[src/rtl/eh2_lsu_dccm_wr_sched_if.sv]
// Bundle of the DCCM write scheduler's request, acknowledge and write-port signals.
// The slave view is taken by the scheduler. The master view is taken by whoever drives
// the ECC, DMA and store-buffer requests and observes the DCCM write port.
interface eh2_lsu_dccm_wr_sched_if #(
    parameter int DCCM_BITS       = 16,
    parameter int DCCM_DATA_WIDTH = 32
);
    logic                       dec_tlu_core_ecc_disable;
    logic                       ecc_corr_valid;
    logic                       ecc_corr_lo_err;
    logic                       ecc_corr_hi_err;
    logic [DCCM_BITS-1:0]       ecc_corr_addr_lo;
    logic [DCCM_BITS-1:0]       ecc_corr_addr_hi;
    logic [DCCM_DATA_WIDTH-1:0] ecc_corr_data_lo;
    logic [DCCM_DATA_WIDTH-1:0] ecc_corr_data_hi;
    logic                       ecc_corr_busy;
    logic                       ecc_corr_drop;

    logic                       dma_wr_req;
    logic [DCCM_BITS-1:0]       dma_wr_addr_lo;
    logic [DCCM_BITS-1:0]       dma_wr_addr_hi;
    logic [DCCM_DATA_WIDTH-1:0] dma_wr_data_lo;
    logic [DCCM_DATA_WIDTH-1:0] dma_wr_data_hi;
    logic                       dma_wr_ack;

    logic                       stbuf_req;
    logic [DCCM_BITS-1:0]       stbuf_addr;
    logic [DCCM_DATA_WIDTH-1:0] stbuf_data;
    logic                       stbuf_ack;

    logic                       dccm_wren;
    logic [DCCM_BITS-1:0]       dccm_wr_addr_lo;
    logic [DCCM_BITS-1:0]       dccm_wr_addr_hi;
    logic [DCCM_DATA_WIDTH-1:0] dccm_wr_data_lo;
    logic [DCCM_DATA_WIDTH-1:0] dccm_wr_data_hi;
    logic [1:0]                 dccm_wr_src;

    modport slave (
        input  dec_tlu_core_ecc_disable,
        input  ecc_corr_valid, ecc_corr_lo_err, ecc_corr_hi_err,
        input  ecc_corr_addr_lo, ecc_corr_addr_hi, ecc_corr_data_lo, ecc_corr_data_hi,
        output ecc_corr_busy, ecc_corr_drop,
        input  dma_wr_req, dma_wr_addr_lo, dma_wr_addr_hi, dma_wr_data_lo, dma_wr_data_hi,
        output dma_wr_ack,
        input  stbuf_req, stbuf_addr, stbuf_data,
        output stbuf_ack,
        output dccm_wren, dccm_wr_addr_lo, dccm_wr_addr_hi,
        output dccm_wr_data_lo, dccm_wr_data_hi, dccm_wr_src
    );

    modport master (
        output dec_tlu_core_ecc_disable,
        output ecc_corr_valid, ecc_corr_lo_err, ecc_corr_hi_err,
        output ecc_corr_addr_lo, ecc_corr_addr_hi, ecc_corr_data_lo, ecc_corr_data_hi,
        input  ecc_corr_busy, ecc_corr_drop,
        output dma_wr_req, dma_wr_addr_lo, dma_wr_addr_hi, dma_wr_data_lo, dma_wr_data_hi,
        input  dma_wr_ack,
        output stbuf_req, stbuf_addr, stbuf_data,
        input  stbuf_ack,
        input  dccm_wren, dccm_wr_addr_lo, dccm_wr_addr_hi,
        input  dccm_wr_data_lo, dccm_wr_data_hi, dccm_wr_src
    );
endinterface

[src/rtl/eh2_lsu_dccm_wr_sched.sv]
// DCCM write-port scheduler.
// Three requesters share the single write port: ECC correction write-back, DMA and
// store-buffer drain. At most one write is issued per cycle. A correction job is
// captured in one cycle and replayed as LO and/or HI bank writes in the following
// cycles. A saturating counter stops a continuous DMA stream from starving the store buffer.
module eh2_lsu_dccm_wr_sched #(
    parameter int DCCM_BITS       = 16,
    parameter int DCCM_DATA_WIDTH = 32,
    parameter int STARVE_MAX      = 4
) (
    input  logic                    clk,
    input  logic                    rst,
    eh2_lsu_dccm_wr_sched_if.slave  bus
);
    localparam int AW = DCCM_BITS;
    localparam int DW = DCCM_DATA_WIDTH;
    localparam int CW = $clog2(STARVE_MAX + 1);
    localparam logic [CW-1:0] STARVE_LIM = CW'(STARVE_MAX);

    typedef enum logic [1:0] {
        IDLE  = 2'd0,
        WR_LO = 2'd1,
        WR_HI = 2'd2
    } state_t;

    state_t          state_reg;
    logic            busy_reg;
    logic            job_hi_err_reg;
    logic [AW-1:0]   job_addr_lo_reg;
    logic [AW-1:0]   job_addr_hi_reg;
    logic [DW-1:0]   job_data_lo_reg;
    logic [DW-1:0]   job_data_hi_reg;
    logic [CW-1:0]   starve_cnt_reg;

    logic            job_req;
    logic            capture;
    logic            ecc_active;
    logic            stbuf_forced;
    logic            ecc_win;
    logic            dma_win;
    logic            stbuf_win;

    // A job is worth taking only if ECC is enabled and at least one bank is bad;
    // it is taken only when the FSM is IDLE at this clock edge.
    assign job_req      = bus.ecc_corr_valid & ~bus.dec_tlu_core_ecc_disable
                        & (bus.ecc_corr_lo_err | bus.ecc_corr_hi_err);
    assign capture      = (state_reg == IDLE) & job_req;
    assign ecc_active   = (state_reg == WR_LO) | (state_reg == WR_HI);
    assign stbuf_forced = bus.stbuf_req & (starve_cnt_reg == STARVE_LIM);

    // Fixed-priority arbitration: correction write, forced drain, DMA, normal drain.
    // Everything is held off while reset is asserted so no output toggles under reset.
    always_comb begin
        ecc_win   = 1'b0;
        dma_win   = 1'b0;
        stbuf_win = 1'b0;
        if (!rst) begin
            if (ecc_active) begin
                ecc_win = 1'b1;
            end else if (stbuf_forced) begin
                stbuf_win = 1'b1;
            end else if (bus.dma_wr_req) begin
                dma_win = 1'b1;
            end else if (bus.stbuf_req) begin
                stbuf_win = 1'b1;
            end
        end
    end

    // Per-bank write-data selection; bank 0 is LO, bank 1 is HI.
    logic [1:0][AW-1:0] ecc_addr, dma_addr, wr_addr;
    logic [1:0][DW-1:0] ecc_data, dma_data, wr_data;

    assign ecc_addr[0] = job_addr_lo_reg;
    assign ecc_addr[1] = job_addr_hi_reg;
    assign ecc_data[0] = job_data_lo_reg;
    assign ecc_data[1] = job_data_hi_reg;
    assign dma_addr[0] = bus.dma_wr_addr_lo;
    assign dma_addr[1] = bus.dma_wr_addr_hi;
    assign dma_data[0] = bus.dma_wr_data_lo;
    assign dma_data[1] = bus.dma_wr_data_hi;

    genvar gi;
    generate
        for (gi = 0; gi < 2; gi++) begin : g_bank
            assign wr_addr[gi] = ecc_win   ? ecc_addr[gi]   :
                                 dma_win   ? dma_addr[gi]   :
                                 stbuf_win ? bus.stbuf_addr : '0;
            assign wr_data[gi] = ecc_win   ? ecc_data[gi]   :
                                 dma_win   ? dma_data[gi]   :
                                 stbuf_win ? bus.stbuf_data : '0;
        end
    endgenerate

    assign bus.dccm_wren       = ecc_win | dma_win | stbuf_win;
    assign bus.dccm_wr_src     = {ecc_win | dma_win, ecc_win | stbuf_win};
    assign bus.dccm_wr_addr_lo = wr_addr[0];
    assign bus.dccm_wr_addr_hi = wr_addr[1];
    assign bus.dccm_wr_data_lo = wr_data[0];
    assign bus.dccm_wr_data_hi = wr_data[1];
    assign bus.dma_wr_ack      = dma_win;
    assign bus.stbuf_ack       = stbuf_win;
    assign bus.ecc_corr_busy   = busy_reg;
    assign bus.ecc_corr_drop   = ~rst & job_req & (state_reg != IDLE);

    // Correction FSM: capture a job in IDLE, then write LO and/or HI on later cycles.
    always_ff @(posedge clk or posedge rst) begin
        if (rst) begin
            state_reg       <= IDLE;
            busy_reg        <= 1'b0;
            job_hi_err_reg  <= 1'b0;
            job_addr_lo_reg <= '0;
            job_addr_hi_reg <= '0;
            job_data_lo_reg <= '0;
            job_data_hi_reg <= '0;
        end else begin
            unique case (state_reg)
                IDLE: begin
                    if (capture) begin
                        job_hi_err_reg  <= bus.ecc_corr_hi_err;
                        job_addr_lo_reg <= bus.ecc_corr_addr_lo;
                        job_addr_hi_reg <= bus.ecc_corr_addr_hi;
                        job_data_lo_reg <= bus.ecc_corr_data_lo;
                        job_data_hi_reg <= bus.ecc_corr_data_hi;
                        state_reg       <= bus.ecc_corr_lo_err ? WR_LO : WR_HI;
                        busy_reg        <= 1'b1;
                    end
                end
                WR_LO: begin
                    if (job_hi_err_reg) begin
                        state_reg <= WR_HI;
                    end else begin
                        state_reg <= IDLE;
                        busy_reg  <= 1'b0;
                    end
                end
                WR_HI: begin
                    state_reg <= IDLE;
                    busy_reg  <= 1'b0;
                end
                default: begin
                    state_reg <= IDLE;
                    busy_reg  <= 1'b0;
                end
            endcase
        end
    end

    // Starvation counter: counts DMA wins over a waiting drain and saturates.
    // It holds across correction writes and clears once the drain is served or withdrawn.
    always_ff @(posedge clk or posedge rst) begin
        if (rst) begin
            starve_cnt_reg <= '0;
        end else if (!bus.stbuf_req) begin
            starve_cnt_reg <= '0;
        end else if (ecc_win) begin
            starve_cnt_reg <= starve_cnt_reg;
        end else if (stbuf_win) begin
            starve_cnt_reg <= '0;
        end else if (dma_win && (starve_cnt_reg != STARVE_LIM)) begin
            starve_cnt_reg <= starve_cnt_reg + 1'b1;
        end
    end
endmodule
[src/flat_wrapper.sv]
// flat-port wrapper written by rule: the top's interface ports become plain ports
module eh2_lsu_dccm_wr_sched_flat 
#(
    parameter int DCCM_BITS       = 16,
    parameter int DCCM_DATA_WIDTH = 32,
    parameter int STARVE_MAX      = 4
)
  (clk, rst, bus_dec_tlu_core_ecc_disable, bus_ecc_corr_valid, bus_ecc_corr_lo_err, bus_ecc_corr_hi_err, bus_ecc_corr_addr_lo, bus_ecc_corr_addr_hi, bus_ecc_corr_data_lo, bus_ecc_corr_data_hi, bus_ecc_corr_busy, bus_ecc_corr_drop, bus_dma_wr_req, bus_dma_wr_addr_lo, bus_dma_wr_addr_hi, bus_dma_wr_data_lo, bus_dma_wr_data_hi, bus_dma_wr_ack, bus_stbuf_req, bus_stbuf_addr, bus_stbuf_data, bus_stbuf_ack, bus_dccm_wren, bus_dccm_wr_addr_lo, bus_dccm_wr_addr_hi, bus_dccm_wr_data_lo, bus_dccm_wr_data_hi, bus_dccm_wr_src);
  eh2_lsu_dccm_wr_sched_if #(.DCCM_BITS(DCCM_BITS), .DCCM_DATA_WIDTH(DCCM_DATA_WIDTH)) bus_i ();
  input  logic clk;
  input  logic rst;
  input wire logic [$bits(bus_i.dec_tlu_core_ecc_disable)-1:0] bus_dec_tlu_core_ecc_disable;
  input wire logic [$bits(bus_i.ecc_corr_valid)-1:0] bus_ecc_corr_valid;
  input wire logic [$bits(bus_i.ecc_corr_lo_err)-1:0] bus_ecc_corr_lo_err;
  input wire logic [$bits(bus_i.ecc_corr_hi_err)-1:0] bus_ecc_corr_hi_err;
  input wire logic [$bits(bus_i.ecc_corr_addr_lo)-1:0] bus_ecc_corr_addr_lo;
  input wire logic [$bits(bus_i.ecc_corr_addr_hi)-1:0] bus_ecc_corr_addr_hi;
  input wire logic [$bits(bus_i.ecc_corr_data_lo)-1:0] bus_ecc_corr_data_lo;
  input wire logic [$bits(bus_i.ecc_corr_data_hi)-1:0] bus_ecc_corr_data_hi;
  output wire logic [$bits(bus_i.ecc_corr_busy)-1:0] bus_ecc_corr_busy;
  output wire logic [$bits(bus_i.ecc_corr_drop)-1:0] bus_ecc_corr_drop;
  input wire logic [$bits(bus_i.dma_wr_req)-1:0] bus_dma_wr_req;
  input wire logic [$bits(bus_i.dma_wr_addr_lo)-1:0] bus_dma_wr_addr_lo;
  input wire logic [$bits(bus_i.dma_wr_addr_hi)-1:0] bus_dma_wr_addr_hi;
  input wire logic [$bits(bus_i.dma_wr_data_lo)-1:0] bus_dma_wr_data_lo;
  input wire logic [$bits(bus_i.dma_wr_data_hi)-1:0] bus_dma_wr_data_hi;
  output wire logic [$bits(bus_i.dma_wr_ack)-1:0] bus_dma_wr_ack;
  input wire logic [$bits(bus_i.stbuf_req)-1:0] bus_stbuf_req;
  input wire logic [$bits(bus_i.stbuf_addr)-1:0] bus_stbuf_addr;
  input wire logic [$bits(bus_i.stbuf_data)-1:0] bus_stbuf_data;
  output wire logic [$bits(bus_i.stbuf_ack)-1:0] bus_stbuf_ack;
  output wire logic [$bits(bus_i.dccm_wren)-1:0] bus_dccm_wren;
  output wire logic [$bits(bus_i.dccm_wr_addr_lo)-1:0] bus_dccm_wr_addr_lo;
  output wire logic [$bits(bus_i.dccm_wr_addr_hi)-1:0] bus_dccm_wr_addr_hi;
  output wire logic [$bits(bus_i.dccm_wr_data_lo)-1:0] bus_dccm_wr_data_lo;
  output wire logic [$bits(bus_i.dccm_wr_data_hi)-1:0] bus_dccm_wr_data_hi;
  output wire logic [$bits(bus_i.dccm_wr_src)-1:0] bus_dccm_wr_src;
  assign bus_i.dec_tlu_core_ecc_disable = bus_dec_tlu_core_ecc_disable;
  assign bus_i.ecc_corr_valid = bus_ecc_corr_valid;
  assign bus_i.ecc_corr_lo_err = bus_ecc_corr_lo_err;
  assign bus_i.ecc_corr_hi_err = bus_ecc_corr_hi_err;
  assign bus_i.ecc_corr_addr_lo = bus_ecc_corr_addr_lo;
  assign bus_i.ecc_corr_addr_hi = bus_ecc_corr_addr_hi;
  assign bus_i.ecc_corr_data_lo = bus_ecc_corr_data_lo;
  assign bus_i.ecc_corr_data_hi = bus_ecc_corr_data_hi;
  assign bus_ecc_corr_busy = bus_i.ecc_corr_busy;
  assign bus_ecc_corr_drop = bus_i.ecc_corr_drop;
  assign bus_i.dma_wr_req = bus_dma_wr_req;
  assign bus_i.dma_wr_addr_lo = bus_dma_wr_addr_lo;
  assign bus_i.dma_wr_addr_hi = bus_dma_wr_addr_hi;
  assign bus_i.dma_wr_data_lo = bus_dma_wr_data_lo;
  assign bus_i.dma_wr_data_hi = bus_dma_wr_data_hi;
  assign bus_dma_wr_ack = bus_i.dma_wr_ack;
  assign bus_i.stbuf_req = bus_stbuf_req;
  assign bus_i.stbuf_addr = bus_stbuf_addr;
  assign bus_i.stbuf_data = bus_stbuf_data;
  assign bus_stbuf_ack = bus_i.stbuf_ack;
  assign bus_dccm_wren = bus_i.dccm_wren;
  assign bus_dccm_wr_addr_lo = bus_i.dccm_wr_addr_lo;
  assign bus_dccm_wr_addr_hi = bus_i.dccm_wr_addr_hi;
  assign bus_dccm_wr_data_lo = bus_i.dccm_wr_data_lo;
  assign bus_dccm_wr_data_hi = bus_i.dccm_wr_data_hi;
  assign bus_dccm_wr_src = bus_i.dccm_wr_src;
  eh2_lsu_dccm_wr_sched #(.DCCM_BITS(DCCM_BITS), .DCCM_DATA_WIDTH(DCCM_DATA_WIDTH), .STARVE_MAX(STARVE_MAX)) u_core (.clk(clk), .rst(rst), .bus(bus_i));
endmodule
[config.mk]
export PLATFORM = ihp-sg13g2
export DESIGN_NAME = eh2_lsu_dccm_wr_sched_flat
export DESIGN_NICKNAME = d
export VERILOG_FILES = /design/src/rtl/eh2_lsu_dccm_wr_sched_if.sv /design/src/rtl/eh2_lsu_dccm_wr_sched.sv /design/src/flat_wrapper.sv
export SDC_FILE = /design/constraint.sdc
export NUM_CORES = 1
export LEC_CHECK = 0
export BUFFER_PORTS_ARGS = -buffer_cell sg13g2_buf_2
export CAP_MARGIN = 20
export CELL_PAD_IN_SITES_DETAIL_PLACEMENT = 1
export CELL_PAD_IN_SITES_GLOBAL_PLACEMENT = 2
export CORE_ASPECT_RATIO = 1.4
export CORE_MARGIN = 20
export CORE_UTILIZATION = 30
export CTS_BUF_LIST = sg13g2_buf_4
export CTS_CLUSTER_DIAMETER = 200
export DETAILED_ROUTE_END_ITERATION = 16
export PLACE_DENSITY_LB_ADDON = 0.1
export SYNTH_ARGS = -nofsm -noshare
export SYNTH_HDL_FRONTEND = slang
export SYNTH_SLANG_ARGS = --single-unit
[constraint.sdc]
create_clock -name clk -period 4.3 [get_ports clk]
set_input_delay 0.645 -clock clk [delete_from_list [all_inputs] [get_ports clk]]
set_output_delay 0.645 -clock clk [all_outputs]
set_load 0.01 [all_outputs]
==> flow_summary_export.csv, run 1 <==
group,metric,value,unit
die,start_util,0.3088,
yosys,syn_inst,597,
clock_tree,insertion_delay,290,ps
global_route,gr-usage-all-layers,0.08752,
worst_setup_path,reg2reg_from,"u_core.state_reg[0]",
yosys,yosysWarnings,1,
route,firstDrtPassIters,7,
placed_design,io_buffers,350,
worst_setup_path,r2r_end,"u_core.job_data_lo_reg[21]",
route,vias_per_cell,5.913,
global_route,grt_pass1_vias,6677,
clock_tree,postCtsSetupBuffers,0,
worst_setup_path,critPathLaunchType,"input port",
finish,regArea,0.005046,sq mm
clock_tree,cts_tree,"done",
yosys,syn_area,0.01089,sq mm
die,io_pins,351,
pwr,p_total,2.427,mW
placed_design,place_inst,980,
timing,rsz0062_at_grt,"no",
global_route,grt_max_degree,17,
finish,fin_cells,1006,
yosys,ys_ff_latch,103,
hold_path,hold_class,"reg2reg",
timing,setup_tns,0,ps
die,die-area,0.05334,sq mm
hold_path,min_to,"u_core.job_data_hi_reg[6]",
route,wl,36420,microns
die,die_height,265.4,microns
worst_setup_path,path_class,"in2out",
route,drtIter0Drc,237,
pwr,max-vdd-ir-drop,0.001887,V
placed_design,finalWeightedCongestion,0.6103,
route,ant_nets,0,
placed_design,dp_worst_setup_slack,1551,ps
pwr,clock_power_share,0.151,
timing,finalCriticalPeriod,2748,ps
finish,n_antenna_cell,0,
clock_tree,cts.repair.resized,0,
finish,syn_to_final_growth,28.82,%
clock_tree,cts_root_buf,"buf_4",
clock_tree,htreeDepth,4,
timing,worst_pin_slew,262.3,ps
yosys,yosysUniqueCellTypes,26,
die,rows,58,
route,routedWlPerCell,36.21,microns
die,fp.dieW,201.0,microns
worst_setup_path,cp.required,3650,ps
die,core,0.03525,sq mm
clock_tree,clock-sinks,103,
timing,drv_fanout,1,
global_route,grt-ovfl-total,0,
pwr,power.share.sequential,0.659,
hold_path,whs_path_depth,1,
hold_path,hp-start,"u_core.job_data_hi_reg[6]",
die,tapCellCount,0,
worst_setup_path,r2r_cells,6,
pwr,p_int,1.930,mW
clock_tree,path_clk_slew,50,ps
clock_tree,cts_hold_buf,0,
timing,clock-skew-final,7.152,ps
yosys,yosysSeqAreaShare,0.4637,
worst_setup_path,critPathCaptureType,"output port",
timing,drv_slew,0,
pwr,switching_share,0.2044,
timing,relSlewSlack,0.8954,
clock_tree,max-clock-path-buffers,2,
finish,nets,1247,
finish,drive_gt1_frac,0.3728,
outcome,violations,"fanout limit",
timing,setup_viol,0,
timing,setup_ws,1552,ps
worst_setup_path,crit_path_max_fanout,8,
route,drc,0,
worst_setup_path,r2r_setup_slack,2610,ps
yosys,syn_avg_cell_area,18.24,sq um
finish,multi_input_area,0.004817,sq mm
pwr,power_switching,496.0,uW
pwr,powerDensity,173.1,mW/mm^2
global_route,antenna_found_initial,0,
route,dr_total_vias,5948,
clock_tree,cts_buffers,17,
timing,hold_violations,0,
timing,fmax,363.9,MHz
run,drv_cap,0,
yosys,syn_nets,845,
timing,finalCritPeriodShare,0.6391,
pwr,p_comb_frac,0.190,
global_route,grt_pass1_wl,51200,microns
placed_design,dp_hpwl,31750,microns
finish,fill_cells,2583,
pwr,p_leak,1312,nW
worst_setup_path,arrival,2100,ps
outcome,status,"finished, violations left",
Yosys cell counts, drive strengths merged:
| cell | n | area share |
|---|---|---|
| a21o | 1 | 0.0012 |
| inv | 5 | 0.0025 |
| xnor2 | 1 | 0.0013 |
| mux2 | 97 | 0.16 |
| and2 | 4 | 0.0033 |
| nor3 | 1 | 0.0015 |
| nor2 | 13 | 0.0090 |
| nand2 | 103 | 0.070 |
| xor2 | 1 | 0.0013 |
| a21oi | 6 | 0.0055 |
| a22oi | 97 | 0.097 |
| o21ai | 100 | 0.083 |
| dfrbpq | 103 | 0.46 |
| or3 | 2 | 0.0023 |
| nor2b | 2 | 0.0017 |
| nand3b | 1 | 0.0012 |
| and3 | 1 | 0.0012 |
| nor4 | 1 | 0.0010 |
| buf | 58 | 0.092 |
cell usage in the layout, fill, tap and decap left out, drive strengths merged, types with 4 or more instances in the layout:
master / n
o21ai: 100
a22oi: 97
buf: 458
mux2: 97
nor2: 13
dfrbpq: 103
and2: 4
nand2: 103
a21oi: 6
inv: 14
worst max-delay path by stage:
stage,start,to,slack (ps),depth (start not counted)
after floorplan,rst,bus_dccm_wr_addr_hi[0],750,6
after global placement,bus_stbuf_req,bus_dccm_wr_data_hi[28],1640,10
after detailed placement,bus_stbuf_req,bus_dccm_wr_addr_hi[0],1550,10
after CTS,bus_stbuf_req,bus_dccm_wr_addr_hi[0],1540,10
after global routing,bus_stbuf_req,bus_dccm_wr_data_lo[30],1390,10
final,bus_stbuf_req,bus_dccm_wr_addr_lo[0],1550,10
cell families after synthesis:
logic type,count (synthesis),share of synthesized area
AOI/OAI and AO/OA,204,0.1867
xor gates and xnor gates,2,0.002668
DFF,103,0.4637
and+or+nand+nor,128,0.09120
muxes,97,0.1617
buffers and inverters,63,0.09403
metal layers:
layer    GRT usage  up-vias  wire length, microns
Metal2      0.2096     2789                 18280
Metal4  0.00008257        2                   800
Metal3      0.1463       85                 17340
Metal5           0        -                     7
Metal1           -     3072                     -
through the flow:
stage | instance area (sq um) | hold slack (ps) | utilization
global placement | 13730 | 302.9 | 0.3894
CTS | 14020 | 326.8 | 0.3978
global route | 14020 | 335.3 | 0.3978
finish | 14020 | 321.4 | 0.3978
floorplan | 10890 | 282.9 | -
detailed placement | 13730 | 309.7 | 0.3894
final cells by class:
| type | count | share of cell area |
|---|---|---|
| clock buffers | 17 | 0.01760 |
| clock inverters | 9 | 0.003493 |
| repair buffers | 441 | 0.2736 |
| multi-input cells | 431 | 0.3435 |
| inverters | 5 | 0.001941 |
| flip-flops and latches | 103 | 0.3598 |
power by group through the flow:
| stage | Clock (mW) | Sequential (mW) | Combinational (mW) |
|---|---|---|---|
| 2_1_floorplan | 0 | 1.60 | 0.289 |
| 3_3_place_gp | 0 | 1.62 | 0.457 |
| 3_5_place_dp | 0 | 1.62 | 0.466 |
| 4_1_cts | 0.380 | 1.60 | 0.467 |
| 5_1_grt | 0.414 | 1.62 | 0.506 |
| 6_report | 0.366 | 1.60 | 0.460 |
worst max-delay path, cell delays in order:
cell and delay [ps]:
buf_2 70, and2_1 110, a21o_1 190, buf_1 200, buf_1 200, buf_1 180
buf_1 170, a22oi_1 110, o21ai_1 110, buf_2 120
Note: power is estimated with default switching activity, not from simulation.
==> run 2: changes to the inputs <==
ABC_AREA = 1   (was not set)
CORE_UTILIZATION = 25   (was 30)
clock period = 2.2 ns   (was 4.3 ns; I/O delays follow)
==> flow_summary_export.csv, run 2 <==
group,metric,value,unit
timing,relSlewSlack,0.8921,
die,tapCellCount,0,
timing,finalCriticalPeriod,1916,ps
clock_tree,clock-sinks,103,
worst_setup_path,cp.required,1870,ps
yosys,synth_commonest_cells,"241 x nand3_1, 208 x nand2_1, 105 x inv_1",
die,die_height,294.1,microns
yosys,yosys.area_share.xor_xnor,0.003778,
yosys,syn_avg_cell_area,13.66,sq um
route,ant_nets,0,
route,wl_metal3,19410,microns
global_route,gr-usage-all-layers,0.07876,
global_route,grtUsagemetal3,0.1380,
yosys,synth_comb_area_leader,"simple AND/OR/NAND/NOR gates",
die,core,0.04515,sq mm
clock_tree,path_clk_slew,50,ps
timing,drv_slew,0,
placed_design,io_buffers,350,
timing,drv_fanout,1,
placed_design,placed_cell_area,0.01473,sq mm
yosys,netlist_top_cells_area,"dfrbpq_1 44%, nand3_1 19%, nand2_1 13%, o21ai_1 7.7%, inv_1 5.0%",
yosys,syn_area,0.01153,sq mm
clock_tree,max-clock-path-buffers,2,
placed_design,finalWeightedCongestion,0.5811,
yosys,synth_top_flop_cell,"dfrbpq_1",
die,io_pins,351,
yosys,synthSimpleGateAreaFrac,0.3320,
clock_tree,cts_root_buf,"buf_4",
finish,layout_commonest_cell,"buf_2",
route,drc,0,
finish,fill_cells,3528,
die,rows,66,
outcome,violations,"fanout limit",
timing,worst_pin_slew,270.5,ps
worst_setup_path,crit_chain,"nor2_2 > inv_2 > a21oi_2 > buf_2 > buf_2 > buf_1 > nand3_1 > nand3_1 > buf_2",
finish,nets,1531,
global_route,gr-usage-metal2,0.1809,
pwr,powerDensity,322.5,mW/mm^2
global_route,grt_pass1_vias,7716,
worst_setup_path,path_class,"reg2out",
finish,syn_to_final_growth,30.40,%
global_route,antenna_found_initial,0,
global_route,use_metal4,0,
finish,drive_gt1_frac,0.3070,
clock_tree,htreeDepth,4,
route,drtIter0Drc,242,
worst_setup_path,crit_top_cell,"buf_2",
global_route,grt_pass1_wl,56150,microns
timing,setup_tns,0,ps
global_route,grt-busiest-layer,"Metal2",
finish,fin_area,0.01503,sq mm
worst_setup_path,critPathLaunchType,"flop",
clock_tree,cts_tree,"done",
clock_tree,cts.repair.resized,0,
timing,clock-skew-final,6.012,ps
pwr,p_leak,1834,nW
route,vias_per_cell,5.320,
yosys,ys_ff_latch,103,
outcome,status,"finished, violations left",
die,fp.dieW,221.5,microns
worst_setup_path,critPathCaptureType,"output port",
finish,regArea,0.005046,sq mm
route,routedWlPerCell,30.65,microns
route,metal2_length,20040,microns
timing,setup_viol,0,
route,dr_total_vias,6863,
yosys,yosysMostFrequentCell,"nand3_1",
timing,fmax,521.8,MHz
route,wl_metal4,99,microns
yosys,yosysWarnings,1,
finish,n_antenna_cell,0,
yosys,yosysSeqAreaShare,0.4377,
global_route,grt_max_degree,17,
clock_tree,insertion_delay,310,ps
placed_design,dp_hpwl,34340,microns
route,firstDrtPassIters,4,
finish,mostFrequentLayoutCells,"363 x buf_2, 241 x nand3_1, 208 x nand2_1",
yosys,synth_top_area_cell,"dfrbpq_1",
yosys,syn_nets,1092,
finish,multi_input_area,0.004810,sq mm
yosys,synth_top_area_frac,0.4377,
timing,finalCritPeriodShare,0.8710,
yosys,yosysUniqueCellTypes,20,
global_route,grt-ovfl-total,0,
yosys,syn_inst,844,
pwr,p_total,4.848,mW
timing,rsz0062_at_grt,"no",
clock_tree,cts_hold_buf,0,
hold_path,hold_class,"in2reg",
clock_tree,postCtsSetupBuffers,0,
pwr,max-vdd-ir-drop,0.003300,V
yosys,synthMuxAreaShare,0,
timing,hold_violations,0,
route,wl,39540,microns
clock_tree,cts_buffers,17,
die,start_util,0.2553,
die,die-area,0.06513,sq mm
run,drv_cap,0,
worst_setup_path,crit_path_max_fanout,8,
worst_setup_path,crit_path_max_incr_delay,200,ps
worst_setup_path,critPathSlowestCell,"dfrbpq_1",
worst_setup_path,arrival,1590,ps
yosys,synth_compound_area_frac,0.08153,
-- run 2: final timing paths --
path | start | end | slack, ps | depth (start not counted)
max in group asynchronous | rst | u_core.job_addr_lo_reg[0] | 1330 | 4
setup reg to reg | u_core.state_reg[0] | u_core.starve_cnt_reg[0] | 870 | 9
hold reg to reg | u_core.job_addr_lo_reg[4] | u_core.job_addr_lo_reg[4] | 290 | 2
hold / removal | bus_ecc_corr_addr_hi[11] | u_core.job_addr_hi_reg[11] | 180 | 3
setup / recovery | u_core.state_reg[0] | bus_dccm_wr_data_lo[4] | 280 | 9
min in group asynchronous | rst | u_core.state_reg[0] | 310 | 2
-- run 2: kinds of logic after synthesis --
| logic type | count (synthesis) |
|---|---|
| buffers and inverters | 172 |
| AO/OA/AOI/OAI | 102 |
| flip-flops | 103 |
| XOR/XNOR | 3 |
| AND/OR/NAND/NOR | 464 |
-- run 2: final cells by class --
class                      count  share of cell area
sequential                   103              0.3357
timing repair buffer         485              0.2855
inverter                     107             0.03911
multi-input combinational    569              0.3200
clock inverter                 9            0.003259
clock buffer                  17             0.01642
-- run 2: worst max-delay path: cells and delay by family, from the launching register on --
kind	cells	cell delay (ps)
buffers and inverters	5	640
AO/OA/AOI/OAI	1	100
AND/OR/NAND/NOR	3	320
flip-flops	1	200
-- run 2: per-stage QoR --
stage | instances | util | hold WS, ps | setup WS (ps)
after floorplan | 844 | - | 267.0 | 761.1
after global placement | 1264 | 0.3264 | 277.8 | 525.7
after detailed placement | 1264 | 0.3264 | 282.1 | 491.5
after CTS | 1290 | 0.3329 | 151.3 | 215.2
after global routing | 1290 | 0.3329 | 134.5 | 66.85
final | 1290 | 0.3329 | 182.5 | 283.7
-- run 2: per-layer routing --
| metal | vias up | share of wire |
|---|---|---|
| Metal3 | 27 | 0.49 |
| Metal4 | 0 | 0.0025 |
| Metal2 | 3105 | 0.51 |
| Metal5 | - | 0 |
| Metal1 | 3731 | - |
-- run 2: where the power goes --
group | internal (mW) | switching (mW)
clock | 0.295 | 0.432
sequential | 3.01 | 0.131
combinational | 0.450 | 0.529
total | 3.75 | 1.09
==> run 3: changes to the inputs <==
CORE_ASPECT_RATIO = 0.7   (was 1.4)
==> flow_summary_export.csv, run 3 (synthesis results as in run 2) <==
group,metric,value,unit
timing,hold_violations,0,
worst_setup_path,crit_path_max_fanout,8,
timing,relSlewSlack,0.8797,
clock_tree,insertion_delay,300,ps
clock_tree,cts_root_buf,"buf_4",
worst_setup_path,path_class,"reg2out",
clock_tree,htreeDepth,4,
finish,mostFrequentLayoutCells,"357 x buf_2, 241 x nand3_1, 208 x nand2_1",
clock_tree,clock-sinks,103,
pwr,p_leak,1799,nW
route,vias_per_cell,5.353,
route,wl,39610,microns
timing,finalCriticalPeriod,1921,ps
clock_tree,path_clk_slew,60,ps
route,firstDrtPassIters,4,
route,drtIter0Drc,213,
worst_setup_path,arrival,1590,ps
hold_path,min_to,"u_core.job_data_hi_reg[19]",
die,fp.dieW,296.6,microns
timing,rsz0062_at_grt,"no",
route,wl_metal3,18450,microns
die,rows,46,
hold_path,whs_path_depth,3,
pwr,max-vdd-ir-drop,0.007066,V
global_route,grt_pass1_wl,57510,microns
die,tapCellCount,0,
worst_setup_path,critPathSlowestCell,"dfrbpq_1",
die,die-area,0.06516,sq mm
finish,layout_commonest_cell,"buf_2",
finish,nets,1519,
route,dr_total_vias,6841,
finish,fill_cells,3486,
hold_path,hp-start,"bus_ecc_corr_data_hi[19]",
timing,fmax,520.4,MHz
global_route,grt_max_degree,17,
die,die_height,219.7,microns
placed_design,io_buffers,350,
die,io_pins,351,
clock_tree,cts.repair.resized,0,
route,ant_nets,0,
placed_design,place_inst,1252,
worst_setup_path,r2r_end,"u_core.job_data_hi_reg[8]",
worst_setup_path,crit_buf_inv,5,
worst_setup_path,r2r_cells,6,
worst_setup_path,crit_chain,"nor2_2 > inv_2 > a21oi_2 > buf_1 > buf_1 > buf_1 > nand3_1 > nand3_1 > buf_2",
timing,drv_fanout,1,
worst_setup_path,cp.required,1870,ps
route,routedWlPerCell,31.00,microns
worst_setup_path,crit_path_max_incr_delay,200,ps
global_route,gr-usage-all-layers,0.07784,
finish,n_antenna_cell,0,
clock_tree,postCtsSetupBuffers,0,
route,drc,0,
worst_setup_path,reg2reg_from,"u_core.state_reg[0]",
timing,clock-skew-final,10.60,ps
finish,drive_gt1_frac,0.3044,
route,metal2_length,20990,microns
die,start_util,0.2586,
route,wl_metal4,178,microns
timing,drv_slew,0,
clock_tree,cts_buffers,17,
global_route,grt_pass1_vias,7839,
worst_setup_path,critPathLaunchType,"flop",
global_route,grt-ovfl-total,0,
placed_design,dp_hpwl,34040,microns
clock_tree,cts_tree,"done",
outcome,status,"finished, violations left",
timing,setup_viol,0,
clock_tree,cts_hold_buf,0,
outcome,violations,"fanout limit",
pwr,p_total,4.865,mW
pwr,powerDensity,326.6,mW/mm^2
run,drv_cap,0,
worst_setup_path,r2r_setup_slack,850,ps
placed_design,finalWeightedCongestion,0.5915,
hold_path,hold_class,"in2reg",
finish,fin_cells,1278,
worst_setup_path,crit_top_cell,"buf_1",
timing,worst_pin_slew,301.6,ps
global_route,antenna_found_initial,0,
finish,syn_to_final_growth,29.25,%
die,core,0.04457,sq mm
timing,setup_tns,0,ps
worst_setup_path,critPathCaptureType,"output port",
clock_tree,max-clock-path-buffers,2,
worst_setup_path,critPathTopFamily,"buffers and inverters",
timing,finalCritPeriodShare,0.8734,
-- run 3: cell types whose count changed in the layout (fill, tap and decap cells not counted) --
cell,change
buf_2,-6
buf_4,+2
buf_1,-5
buf_8,-3
-- run 3: worst max-delay path by stage --
| stage | start | end | depth (start not counted) |
|---|---|---|---|
| 6_report | u_core.state_reg[0] | bus_dccm_wr_data_hi[18] | 9 |
| 5_1_grt | u_core.state_reg[0] | bus_dccm_wr_data_lo[18] | 9 |
| 4_1_cts | u_core.state_reg[0] | bus_dccm_wr_data_lo[18] | 9 |
| 3_5_place_dp | bus_ecc_corr_lo_err | u_core.job_data_hi_reg[8] | 8 |
| 3_3_place_gp | bus_ecc_corr_lo_err | u_core.job_data_lo_reg[8] | 8 |
| 2_1_floorplan | rst | u_core.bus.ecc_corr_busy | 1 |
-- run 3: metrics by stage --
stage / setup WS [ps] / instance area [sq um] / hold slack, ps / utilization
after global routing: 55.74 / 14900 / 140.7 / 0.3343
after floorplan: 761.1 / 11530 / 267.0 / -
after global placement: 478.6 / 14600 / 278.1 / 0.3276
final: 278.6 / 14900 / 191.7 / 0.3343
after CTS: 232.0 / 14900 / 164.8 / 0.3343
after detailed placement: 472.1 / 14600 / 281.6 / 0.3276
-- run 3: layout make-up --
cell class	count	area (sq um)	area share
sequential	103	5046	0.3387
multi-input combinational	569	4810	0.3229
timing repair buffer	473	4159	0.2791
inverter	107	587.9	0.03946
clock buffer	17	246.8	0.01656
clock inverter	9	48.99	0.003288
-- run 3: power breakdown --
part | internal [mW] | switching (mW)
Sequential | 3.01 | 0.128
Clock | 0.297 | 0.461
Combinational | 0.441 | 0.529
Total | 3.74 | 1.12
-- run 3: worst register-to-register path: cells and delay by family, from the launching register on --
kind / cells / stage delay, ps
AOI/OAI and AO/OA: 1 / 120
buffers and inverters: 3 / 510
DFF: 1 / 200
and+or+nand+nor: 2 / 400
-- run 3: routing by layer --
metal | track usage | share of wire
Metal3 | 0.1352 | 0.47
Metal5 | 0 | 0
Metal2 | 0.1809 | 0.53
Metal4 | 0 | 0.0045
